<file path="config.mk">
export PLATFORM = asap7
export DESIGN_NAME = instr_fetch_unit
export DESIGN_NICKNAME = d
export VERILOG_FILES = /design/src/rtl/instr_fetch_unit.sv
export SDC_FILE = /design/constraint.sdc
export NUM_CORES = 1
export LEC_CHECK = 0
export BUFFER_PORTS_ARGS = -buffer_cell BUFx2_ASAP7_75t_R
export CAP_MARGIN = 20
export CORE_ASPECT_RATIO = 1.4
export CORE_MARGIN = 1
export CORE_UTILIZATION = 61
export CORNER = WC
export CTS_BUF_LIST = BUFx16f_ASAP7_75t_R
export DETAILED_ROUTE_END_ITERATION = 8
export HOLD_SLACK_MARGIN = 12.0
export PLACE_DENSITY = 0.88
export SLEW_MARGIN = 20
export SYNTH_ARGS = -nofsm -noshare
export SYNTH_HDL_FRONTEND = slang
export SYNTH_SLANG_ARGS = --single-unit
</file>
<file path="constraint.sdc">
# times in ps, capacitances in fF
create_clock -name clk -period 1230 [get_ports clk]
set_input_delay 246 -clock clk [delete_from_list [all_inputs] [get_ports clk]]
set_output_delay 246 -clock clk [all_outputs]
set_load 2 [all_outputs]
</file>
<file path="src/rtl/instr_fetch_unit.sv">
// Instruction fetch stage for the RV32I core.
// Owns the program counter, runs a req/ack handshake with instruction memory
// and hands a registered instruction word plus its PC to the decoder.
// A fetch that is already in flight when a redirect arrives is allowed to
// complete (KILL) so the memory never sees overlapping requests.
module instr_fetch_unit #(
   parameter logic [31:0] RESET_PC  = 32'h0000_0000,
   parameter logic [31:0] NOP_INSTR = 32'h0000_0013
) (
   input  logic        clk,
   input  logic        rst,
   output logic        imem_req,
   output logic [31:0] imem_addr,
   input  logic        imem_ack,
   input  logic [31:0] imem_rdata,
   input  logic        stall,
   input  logic        redirect_valid,
   input  logic [31:0] redirect_pc,
   output logic [31:0] instr_out,
   output logic [31:0] pc_out,
   output logic        instr_valid,
   output logic        misaligned_err
);

   typedef enum logic [2:0] {
      IDLE,
      REQ,
      HOLD,
      KILL,
      HALT
   } state_t;

   state_t      state;
   logic [31:0] pc;
   logic [31:0] pending_pc;
   logic        bad_redirect;

   // A redirect whose target is not word aligned halts the fetch unit.
   assign bad_redirect = redirect_valid && (redirect_pc[1:0] != 2'b00);

   // The fetch address is always the program counter register itself.
   assign imem_addr = pc;

   // Fetch state machine; all outputs are registered alongside the state.
   always_ff @(posedge clk) begin
      if (rst) begin
         state          <= IDLE;
         pc             <= RESET_PC;
         pending_pc     <= RESET_PC;
         imem_req       <= 1'b0;
         instr_out      <= NOP_INSTR;
         pc_out         <= RESET_PC;
         instr_valid    <= 1'b0;
         misaligned_err <= 1'b0;
      end else if (state != HALT && bad_redirect) begin
         state          <= HALT;
         misaligned_err <= 1'b1;
         instr_valid    <= 1'b0;
         imem_req       <= 1'b0;
      end else begin
         unique case (state)
            IDLE: begin
               state    <= REQ;
               imem_req <= 1'b1;
            end
            REQ: begin
               if (imem_ack) begin
                  if (redirect_valid) begin
                     pc       <= redirect_pc;
                     state    <= REQ;
                     imem_req <= 1'b1;
                  end else begin
                     instr_out   <= imem_rdata;
                     pc_out      <= pc;
                     instr_valid <= 1'b1;
                     imem_req    <= 1'b0;
                     state       <= HOLD;
                  end
               end else if (redirect_valid) begin
                  pending_pc <= redirect_pc;
                  state      <= KILL;
               end
            end
            KILL: begin
               if (redirect_valid) begin
                  pending_pc <= redirect_pc;
               end
               if (imem_ack) begin
                  pc       <= redirect_valid ? redirect_pc : pending_pc;
                  state    <= REQ;
                  imem_req <= 1'b1;
               end
            end
            HOLD: begin
               if (redirect_valid) begin
                  instr_valid <= 1'b0;
                  instr_out   <= NOP_INSTR;
                  pc          <= redirect_pc;
                  imem_req    <= 1'b1;
                  state       <= REQ;
               end else if (!stall) begin
                  instr_valid <= 1'b0;
                  pc          <= pc + 32'd4;
                  imem_req    <= 1'b1;
                  state       <= REQ;
               end
            end
            HALT: begin
               imem_req    <= 1'b0;
               instr_valid <= 1'b0;
            end
            default: begin
               state       <= HALT;
               imem_req    <= 1'b0;
               instr_valid <= 1'b0;
            end
         endcase
      end
   end

endmodule
</file>
**After elaboration in Yosys (flattened, before gate mapping)**

Cells that the tools add are included.

- Flip-flop bits (word level): 134
- Bits of input ports: 69
- Output and inout bits: 99
- Logic and storage cells: 80

- Add/sub/neg operators: 1
- Equal/unequal tests: 17
- Muxes and demuxes: 32
- Bitwise operators: 4
- Reductions and logical operators: 17

Operators with widths:

| cell | count |
|---|---|
| $mux 32 | 10 |
| $pmux 32 s2 | 2 |
| $pmux 32 s3 | 1 |
| $add 32x3->32 const B | 1 |
| $mux 3 | 6 |
| $reduce_and 4->1 | 4 |
| $pmux 3 s5 | 1 |
| $ne 2x2->1 const B | 7 |
| $ne 3x3->1 const B | 4 |
| $mux 1 | 9 |
| $ne 4x4->1 const B | 2 |
| $eq 3x2->1 const B | 2 |
| $reduce_and 3->1 | 2 |
| $reduce_and 6->1 | 1 |
| $reduce_bool 2->1 | 3 |
| $reduce_and 5->1 | 1 |
| $not 1->1 | 4 |
| $pmux 1 s4 | 1 |
| $reduce_or 2->1 | 2 |
| $eq 3x1->1 const B | 1 |
| $eq 3x3->1 const B | 1 |
| $logic_not 3->1 | 1 |
| $pmux 1 s3 | 1 |
| $reduce_bool 3->1 | 1 |
| other kinds (2) | 3 |

**Depth between registers and ports, before layout**

Gate-level depths: netlist of the first run.

- Word-level depth: 5
- Gate-level depth with buffers: 10
- Mapped depth without buffers: 6

**Worst setup path before layout of the first run**

OpenSTA, ideal clock, no wires.

- Kind: input to register
- From: in redirect_valid
- To: reg pc[22] (netlist: imem_addr[22])
- Library setup time: 29.9 ps
- Arrival time: 627.7 ps
- Data required time: 1,200.1 ps
- Slack: 572.4 ps
- Stages: 8
- Buffers on the path: 3
- Path through: BUFx3 > INVx1 > OA21x2 > OR5x1 > BUFx2 > BUFx2 > AO21x1 > AOI21x1

- Longest elaborated chain between the ends: 4
- Elaborated cells on any way between the ends: 10
- Those cells by class: eq/ne: 2; mux: 4; bitwise: 1; reduce/logical: 3

RTL lines:

| element | line | RTL |
|---|---|---|
| start, declared | 17 | `input logic redirect_valid,` |
| parallel branches: the longest is 4 deep, another holds $mux 32 | -- |  |
| end signal, assigned | 69 | `pc <= redirect_pc;` |
| end signal, assigned | 89 | `pc <= redirect_valid ? redirect_pc : pending_pc;` |
| end signal, assigned | 98 | `pc <= redirect_pc;` |
| end, declared | 34 | `logic [31:0] pc;` |

Parallel ways; which one is timed is not known. The select of a mux whose other input is x is not followed.
A chain may end at the register's enable or synchronous reset.

**Worst setup path in the final report of the first run**

- From: in redirect_valid
- To: reg pc[10] (netlist: imem_addr[10])

Same word-level chain as after synthesis.

==> parameters.txt, run 1 <==
Parameter                              Value

Status
  Run status ... finished clean

Cells and area
  Layout net count ... 1035
  Most common library cell in the layout ignoring fill and taps ... BUFx2
  Share of cells above drive strength 1 ... 41.3%
  Fraction of the core area covered by cells at the end of the flow ... 69.6%
  Post-synthesis to final-layout area growth ... 12.3%
  Sequential Area ... 39.1 µm²
  Commonest cells after routing, fill and taps aside ... 174 x BUFx2, 133 x DFFHQNx1, 129 x INVx1, 96 x NAND2x1, 87 x OA211x2
  Number of antenna cells inserted ... 0
  Area of the multi-input gates ... 51.1 µm²
  Total of fill cells in the finished design ... 932

Setup path
  Crit path max fanout ... 27
  Category of the critical setup timing path ... in -> reg
  Arrival time reported for the critical path endpoint ... 837 ps
  Critical register-to-register path startpoint ... state[0]
  R2r worst-path depth ... 7
  Req. time, crit path ... 1297 ps
  Worst r2r dst ... imem_addr[27]
  Reg2Reg Setup Slack ... 538 ps
  Kind of start point of the critical path ... primary input
  Type of element capturing the critical path ... flop

Logic synthesis
  Synth Area per Inst ... 0.117 µm²
  Yosys warns ... 1
  Most used flip-flop cell after synthesis ... DFFHQNx1
  Post-synth net total ... 975
  Share of synthesized area occupied by flip-flops and latches ... 36.8%
  Post-Synthesis Cell Area ... 106 µm²
  Count of unique library cells instantiated by Yosys ... 31
  Register bit count reported by yosys ... 134
  Cells after Synth ... 906
  FFs w/ async S/R, synth ... 0%

Timing
  Normalized max-slew margin ... 23.8%
  Final worst path period share ... 62.6%
  Setup repair after global routing missed its margin ... no
  Min Tclk post-route ... 770 ps
  Highest attainable clock frequency ... 1300 MHz
  Slack of the critical path ... 460 ps
  Worst slew pin tran ... 244 ps
  Number of setup violations in the final report ... 0
  Setup TNS Final ... 0 ps
  Final Hold Violating Endpoints ... 0
  Max-slew violation count ... 0
  Final setup skew ... 10.2 ps

Clock network
  Max clock buf depth ... 2
  TritonCTS Sinks ... 134
  Post-CTS Setup Bufs ... 0
  Clk Latency, worst-skew pair ... 85 ps
  Worst-path clk slew ... 16 ps
  Resize count post-CTS ... 0
  Hold Buf Count CTS ... 0
  H-tree level count ... 4
  Cell at the root of the clock tree ... BUFx16f
  Clock tree from TritonCTS ... done
  Clock buffer count from CTS ... 17

Global route
  Number of global-route vias before repair ... 7008
  Gr ovfl total ... 0
  Overall global routing resource usage ... 11.4%
  Pin count of the biggest net entering global routing ... 68
  Wire length of the first global-routing pass ... 3.43 mm

Routing
  Per-cell via count in the routed design ... 7.13
  Remaining DRCs ... 0
  Drt total wl ... 2.18 mm
  M3 wirelength from detailed routing ... 1.03 mm
  1st-pass router iterations ... 4
  Initial DRC Count ... 159
  Length of routed M4 wiring ... 251 µm
  Routed via count ... 7796
  Count of nets left with antenna violations after detail routing ... 0
  Wire length per cell ... 1.99 µm
  Routed length on M2 ... 811 µm

Floorplanning
  Die Area ... 232 µm²
  I/O pin count ... 168
  Floorplan die height ... 17.6 µm
  Standard-cell row count ... 57
  Area of the placeable core ... 171 µm²
  Width of the chip ... 13.2 µm
  Starting density of the core ... 62.0%

Place
  Sum of net half-perimeters after detailed placement ... 1.57 mm
  GPL Wtd Cong ... 0.572
  # port buffers ... 167
  Worst slack after detailed placement ... 391 ps

Power
  Clock share of power ... 47.8%
  Switching power share of the total ... 24.0%
  Pwr/cell area ... 2250 nW/µm²
  Peak ir drop on the vdd network ... 1.91 mV
  Static Leakage ... 1660 nW
  Part of the total power dissipated in combinational logic ... 10.4%
  Cell internal pwr ... 202 µW
  Flop pwr share ... 41.7%
  Net switching power ... 64.5 µW

Hold path
  Type of the most critical hold path ... reg -> reg
  Instance count along the most critical hold path ... 1
  End point of the most critical hold path ... pending_pc[1]
  Startpoint of the worst hold path ... pending_pc[1]

Job
  Total of max-cap violations ... 0
cell usage after synthesis, types with 6 or more instances:
cell type,n,share of area [%]
AOI211x1,6,0.99
AO21x1,36,3.0
DFFHQNx1,134,37
NOR2x1,12,0.99
OR4x1,9,0.87
OR2x2,11,0.91
OAI21x1,16,1.8
INVx1,129,5.3
OA21x2,50,4.8
BUFx2,132,9.1
NAND2x1,96,7.9
AOI21x1,9,0.99
OR3x1,55,4.5
OA211x2,87,9.6
AOI221x1,6,1.2
AND2x2,36,3.0
AND3x1,43,3.5
OR5x1,8,0.88
AO221x1,10,1.4
flip-flops by register name (all words and copies together), names as in the netlist:
| register | cells |
|---|---|
| instr_out | 32 |
| pending_pc | 32 |
| imem_req | 1 |
| misaligned_err | 1 |
| instr_valid | 1 |
| imem_addr | 32 |
| pc_out | 32 |
| state | 3 |
stage by stage:
stage               hold slack [ps]  area (µm²)  power [mW]  cells
global placement               80.2         112       0.142   1059
detailed placement             79.7         112       0.143   1059
CTS                            80.7         119       0.270   1091
floorplan                      76.5         106       0.136    906
finish                         80.7         119       0.269   1093
global route                   84.4         119       0.274   1093
kinds of logic after synthesis:
group | count (synthesis) | share of synthesized area (%)
buf+inv | 267 | 15.0
simple gates | 278 | 23.5
xor+xnor | 5 | 0.755
flops | 134 | 36.8
compound gates | 222 | 23.9
metal layers:
metal	GRT usage (%)	vias to the layer above	part of all wire, %
M7	0	-	0
M6	0	0	0
M5	3.72	0	4.0
M4	3.27	97	12
M3	22.1	530	47
M2	26.7	4082	37
M1	-	3087	-
cell type report:
type / instances / share of cell area (%)
clock buffers: 18 / 4.84
clock inverters: 14 / 0.856
inverters: 130 / 4.81
multi-input cells: 505 / 42.9
flip-flops and latches: 134 / 32.8
well taps: 114 / 2.79
repair buffers: 178 / 11.0
worst max-delay path by stage:
stage	start	to	slack, ps	cells past startpoint
final	redirect_valid	imem_addr[10]	460	7
after CTS	redirect_valid	imem_addr[10]	472	7
after floorplan	redirect_valid	imem_addr[22]	572	8
after global routing	redirect_valid	imem_addr[9]	449	7
after detailed placement	redirect_valid	imem_addr[10]	391	7
after global placement	redirect_valid	imem_addr[10]	398	7
worst max-delay path: stages:
cell and delay, ps:
BUFx2 89, INVx1 92, OA21x2 58, OR5x1 134, BUFx2 95, OR3x1 58, OA211x2 53
power by group through the flow:
stage | Sequential [mW] | Clock, mW | Combinational, mW
finish | 0.112 | 0.128 | 0.0280
global placement | 0.115 | 0 | 0.0276
floorplan | 0.113 | 0 | 0.0231
detailed placement | 0.115 | 0 | 0.0279
global route | 0.112 | 0.133 | 0.0294
CTS | 0.112 | 0.130 | 0.0280
(Power assumes the default switching activity.)
==> inputs of run 2 (changes only) <==
Settings changed: CORE_UTILIZATION 61 to 56, PLACE_DENSITY 0.88 to 0.82.
Clock period 1230 ps to 745 ps, I/O delays scaled along.
==> run 2 against run 1 <==
  * Register-to-register slack worse by 360 ps
  * Utilization is 5.3 points lower
  * Global-route usage is 0.63 points lower
  * Die area is 7.7% higher
  * Sequential power is 64% higher
  * Sequential cell count stayed put
  * Non-clock buffer count is 13 higher
  * Critical path type is now reg -> reg
  * Critical endpoint is now imem_addr[17]
==> parameters.txt, run 2 (synthesized netlist as in run 1, its figures left out) <==
Parameter                              Value

Floorplanning
  Starting density of the core ... 56.4%
  Floorplan die height ... 18.3 µm
  Die Area ... 249 µm²
  Area of the placeable core ... 188 µm²
  I/O pin count ... 168
  Standard-cell row count ... 60
  Width of the chip ... 13.6 µm

Hold path
  Type of the most critical hold path ... reg -> reg
  Startpoint of the worst hold path ... pending_pc[0]

Setup path
  Critical register-to-register path startpoint ... state[2]
  Arrival time reported for the critical path endpoint ... 621 ps
  Req. time, crit path ... 794 ps
  Category of the critical setup timing path ... reg -> reg
  Kind of start point of the critical path ... flop
  Crit path max fanout ... 21
  Type of element capturing the critical path ... flop
  First element of the critical path ... state[2]

Cells and area
  Commonest cells after routing, fill and taps aside ... 180 x BUFx2, 133 x DFFHQNx1, 130 x INVx1, 96 x NAND2x1, 87 x OA211x2
  Most common library cell in the layout ignoring fill and taps ... BUFx2
  Layout net count ... 1048
  Count of non-filler cells in the finished layout ... 1112
  Post-synthesis to final-layout area growth ... 13.9%
  Number of antenna cells inserted ... 0
  Share of cells above drive strength 1 ... 41.9%

Routing
  Drt total wl ... 2.23 mm
  Remaining DRCs ... 0
  Per-cell via count in the routed design ... 7.13
  Routed via count ... 7932
  Count of nets left with antenna violations after detail routing ... 0
  Wire length per cell ... 2.01 µm
  Initial DRC Count ... 180
  1st-pass router iterations ... 4

Clock network
  Cell at the root of the clock tree ... BUFx16f
  Clk Latency, worst-skew pair ... 83 ps
  Post-CTS Setup Bufs ... 0
  Clock tree from TritonCTS ... done
  Hold Buf Count CTS ... 0
  H-tree level count ... 4
  TritonCTS Sinks ... 134
  Max clock buf depth ... 2
  Clock buffer count from CTS ... 17
  Resize count post-CTS ... 0
  Worst-path clk slew ... 17 ps

Timing
  Setup repair after global routing missed its margin ... no
  Setup TNS Final ... 0 ps
  Final setup skew ... 8.51 ps
  Min Tclk post-route ... 571 ps
  Number of setup violations in the final report ... 0
  Highest attainable clock frequency ... 1750 MHz
  Hold Worst Slack ... 83.0 ps
  Worst slew pin tran ... 244 ps
  Normalized max-slew margin ... 23.7%
  Final Hold Violating Endpoints ... 0
  Final worst path period share ... 76.7%
  Max-slew violation count ... 0

Status
  Run status ... finished clean

Global route
  Overall global routing resource usage ... 10.8%
  Number of global-route vias before repair ... 7184
  Gr ovfl total ... 0
  Pin count of the biggest net entering global routing ... 56
  Wire length of the first global-routing pass ... 3.50 mm

Place
  GPL Wtd Cong ... 0.610
  Cell Count Post-Placement ... 1078
  Sum of net half-perimeters after detailed placement ... 1.65 mm
  # port buffers ... 167

Job
  Total of max-cap violations ... 0

Power
  Pwr/cell area ... 3720 nW/µm²
  Static Leakage ... 1700 nW
  Peak ir drop on the vdd network ... 1.78 mV
run 2: critical path: stages, from the launching register on:
cell and delay (ps):
DFFHQNx1 120, INVx1 67, OR3x1 136, BUFx2 75, OR3x1 50, OA21x2 30, AO21x1 35, AOI21x1 17
run 2: worst paths after layout:
kind	slack, ps	depth (start not counted)	end
worst max-delay path	174	7	imem_addr[17]
worst min-delay path	83	1	pending_pc[0]
worst max register to register	174	7	imem_addr[17]
worst min register to register	83	1	pending_pc[0]
run 2: where the power goes:
part	switching, mW	total (mW)	leakage [nW]	internal, mW
Combinational	0.0239	0.0471	1210	0.0220
Sequential	0.00531	0.184	346	0.178
Clock	0.0775	0.219	148	0.141
Total	0.107	0.450	1700	0.341
run 2: area by class of cell:
type | instances | area (µm²)
Tap cell | 120 | 3.50
Multi-Input combinational cell | 505 | 51.1
Fill cell | 1004 | 67.2
Sequential cell | 134 | 39.1
Timing Repair Buffer | 191 | 14.4
Clock buffer | 19 | 6.09
Clock inverter | 13 | 0.933
Inverter | 130 | 5.73
run 2: through the flow:
stage | cell area, µm² | setup slack [ps] | total power [mW] | util (%)
4_1_cts | 121 | 179 | 0.451 | 64.2
6_report | 121 | 174 | 0.450 | 64.3
3_5_place_dp | 114 | 119 | 0.235 | 60.4
5_1_grt | 121 | 159 | 0.460 | 64.3
3_3_place_gp | 114 | 121 | 0.235 | 60.4
2_1_floorplan | 106 | 184 | 0.224 | -
run 2: layer usage:
layer  up-vias  track usage [%]  wire length (µm)
M3         566             21.2              1060
M6           0                0                 0
M7           -                0                 0
M5           0             3.10                76
M2        4160             25.0               810
M4          93             3.55               286
M1        3113                -                 -
==> inputs of run 3 (changes only) <==
Settings changed: ABC_AREA set to 1, CORE_UTILIZATION 56 to 57.
Clock period 745 ps to 587 ps, I/O delays scaled along.
==> run 3 against run 2 <==
  * Clock skew down 0.39 ps
  * Non-clock buffer count is 2 lower
  * Via count grew 12%
  * Synthesized cell count is 11% higher
  * Die area increased by 7.6%
  * Sequential cell count unchanged
  * Register-to-register slack worse by 96 ps
  * Largest cell class unchanged
  * Largest power group unchanged
==> parameters.txt, run 3 <==
Parameter                              Value

Logic synthesis
  Cells after Synth ... 1002
  Most used flip-flop cell after synthesis ... DFFHQNx1
  Portion of synthesized cell area occupied by the leading cell type ... 33.2%
  Share of synthesized area occupied by flip-flops and latches ... 33.2%
  Post-synth net total ... 1071
  Post-synth top area cell ... DFFHQNx1
  Count of unique library cells instantiated by Yosys ... 30
  Synth top cells by count ... 160 x OA21x2, 147 x INVx1, 134 x DFFHQNx1
  Yosys warns ... 1
  FFs w/ async S/R, synth ... 0%
  Post-Synthesis Cell Area ... 118 µm²
  Most instantiated library cell after synthesis ... OA21x2
  Register bit count reported by yosys ... 134
  Leading cell types by total area after synthesis ... DFFHQNx1 33%, OA21x2 14%, AO21x1 8.3%, NOR2x1 7.2%, INVx1 5.5%
  Synth Area per Inst ... 0.117 µm²

Setup path
  Crit path max fanout ... 15
  Type of element capturing the critical path ... flop
  Kind of start point of the critical path ... flop
  Reg2Reg Setup Slack ... 78 ps
  Total buffers and inverters traversed by the critical path ... 2
  Cells along the critical path ... INVx2, AND3x1, AND3x4, NOR2x2, NAND2x2, BUFx2, NOR2x1, AOI21x1
  Req. time, crit path ... 642 ps
  Crit-path slowest cell ... DFFHQNx1
  R2r worst-path depth ... 8
  Critical register-to-register path startpoint ... state[1]
  Worst r2r dst ... imem_addr[31]
  CP delay by family, top ... simple AND/OR/NAND/NOR gates
  Slowest Stage Delay on Critical Path ... 127 ps
  Arrival time reported for the critical path endpoint ... 565 ps
  Category of the critical setup timing path ... reg -> reg

Power
  Cell internal pwr ... 505 µW
  Peak ir drop on the vdd network ... 2.62 mV
  Final total power ... 692 µW
  Flop pwr share ... 37.1%
  Part of the total power dissipated in combinational logic ... 20.4%
  Pwr/cell area ... 5050 nW/µm²
  Static Leakage ... 1920 nW
  Switching power share of the total ... 26.8%
  Clock share of power ... 42.5%
  Net switching power ... 186 µW

Timing
  Min Tclk post-route ... 509 ps
  Final setup skew ... 8.13 ps
  Number of setup violations in the final report ... 0
  Final worst path period share ... 86.8%
  Max-slew violation count ... 0
  Slack of the critical path ... 77.6 ps
  Highest attainable clock frequency ... 1960 MHz
  Hold Worst Slack ... 77.9 ps
  Setup repair after global routing missed its margin ... no
  Setup TNS Final ... 0 ps
  Worst slew pin tran ... 234 ps
  Final Hold Violating Endpoints ... 0
  Normalized max-slew margin ... 26.8%

Cells and area
  Share of cells above drive strength 1 ... 41.3%
  Sequential Area ... 39.1 µm²
  Post-synthesis to final-layout area growth ... 16.8%
  Area of the multi-input gates ... 65.8 µm²
  Number of antenna cells inserted ... 0
  Layout net count ... 1212
  Fraction of the core area covered by cells at the end of the flow ... 67.8%
  Commonest cells after routing, fill and taps aside ... 179 x BUFx2, 160 x OA21x2, 147 x INVx1, 134 x DFFHQNx1, 111 x AO21x1
  Total of fill cells in the finished design ... 1131
  Count of non-filler cells in the finished layout ... 1280
  Non-Filler Cell Area, Final ... 137 µm²
  Most common library cell in the layout ignoring fill and taps ... BUFx2

Routing
  1st-pass router iterations ... 4
  Count of nets left with antenna violations after detail routing ... 0
  Drt total wl ... 2.52 mm
  Routed via count ... 8909
  Per-cell via count in the routed design ... 6.96
  Wire length per cell ... 1.97 µm
  Remaining DRCs ... 0
  Initial DRC Count ... 195

Floorplanning
  Floorplan die height ... 19.0 µm
  Area of the placeable core ... 202 µm²
  Width of the chip ... 14.1 µm
  I/O pin count ... 168
  Starting density of the core ... 58.0%
  Die Area ... 268 µm²
  Standard-cell row count ... 62

Job
  Total of max-cap violations ... 0

Hold path
  Instance count along the most critical hold path ... 1
  End point of the most critical hold path ... pending_pc[12]
  Startpoint of the worst hold path ... pending_pc[12]
  Type of the most critical hold path ... reg -> reg

Global route
  Gr ovfl total ... 0
  Overall global routing resource usage ... 11.4%
  Most Crowded Layer GR ... M2
  Pin count of the biggest net entering global routing ... 51
  M3 track utilization from global routing ... 22.6%
  Global routing usage on M2 ... 26.6%
  Wire length of the first global-routing pass ... 3.96 mm
  M4 layer usage reported by global route ... 3.06%
  Number of global-route vias before repair ... 8119

Place
  # port buffers ... 167
  Cell Count Post-Placement ... 1248
  Sum of net half-perimeters after detailed placement ... 1.89 mm
  Placed Area ... 130 µm²
  GPL Wtd Cong ... 0.575
  Worst slack after detailed placement ... 28.2 ps

Clock network
  Worst-path clk slew ... 18 ps
  Clock tree from TritonCTS ... done
  Cell at the root of the clock tree ... BUFx16f
  Clk Latency, worst-skew pair ... 83 ps
  Hold Buf Count CTS ... 0
  Clock buffer count from CTS ... 17
  Post-CTS Setup Bufs ... 0
  TritonCTS Sinks ... 134
  Max clock buf depth ... 2
  Resize count post-CTS ... 0
  H-tree level count ... 4

Status
  Run status ... finished clean
==> run 3: worst register-to-register path: stages, from the launching register on <==
cell and delay, ps:
DFFHQNx1 127, INVx2 28, AND3x1 62, AND3x4 57
NOR2x2 24, NAND2x2 63, BUFx2 76, NOR2x1 28
AOI21x1 18
==> run 3: worst max-delay path by stage <==
stage	start	to	slack, ps	depth (start not counted)
6_report	state[1]	imem_addr[31]	78	8
4_1_cts	state[1]	imem_addr[31]	84	8
3_3_place_gp	redirect_valid	instr_out[20]	39	10
5_1_grt	state[1]	imem_addr[31]	60	8
3_5_place_dp	redirect_valid	instr_out[20]	28	10
2_1_floorplan	state[2]	instr_out[18]	150	11
==> run 3: layout make-up <==
type                    instances  share of cell area, %
clock buffers                  21                   4.91
multi-input cells             645                   47.9
repair buffers                189                   10.3
well taps                     124                   2.63
clock inverters                11                  0.552
inverters                     156                   5.15
flip-flops and latches        134                   28.5
==> run 3: metal layers <==
| metal | wire length [µm] | share of wire [%] | up-vias |
|---|---|---|---|
| M7 | 0 | 0 | - |
| M6 | 0 | 0 | 0 |
| M5 | 91 | 3.6 | 0 |
| M4 | 270 | 11 | 94 |
| M3 | 1210 | 48 | 562 |
| M2 | 949 | 38 | 4726 |
| M1 | - | - | 3527 |
==> run 3: cells by family (layout without fill, tap and decap cells) <==
| family | count (synthesis) | after routing | share of synthesized area [%] |
|---|---|---|---|
| buffers and inverters | 223 | 377 | 10.8 |
| XOR/XNOR | 3 | 3 | 0.409 |
| flip-flops | 134 | 134 | 33.2 |
| AND/OR/NAND/NOR | 251 | 251 | 21.1 |
| AO/OA/AOI/OAI | 391 | 391 | 34.5 |
==> run 3: power by group through the flow <==
stage          Sequential [mW]  Combinational, mW  Clock [mW]
2_1_floorplan            0.259              0.114           0
3_3_place_gp             0.262              0.140           0
3_5_place_dp             0.262              0.141           0
4_1_cts                  0.257              0.142       0.297
5_1_grt                  0.257              0.148       0.306
6_report                 0.257              0.141       0.294
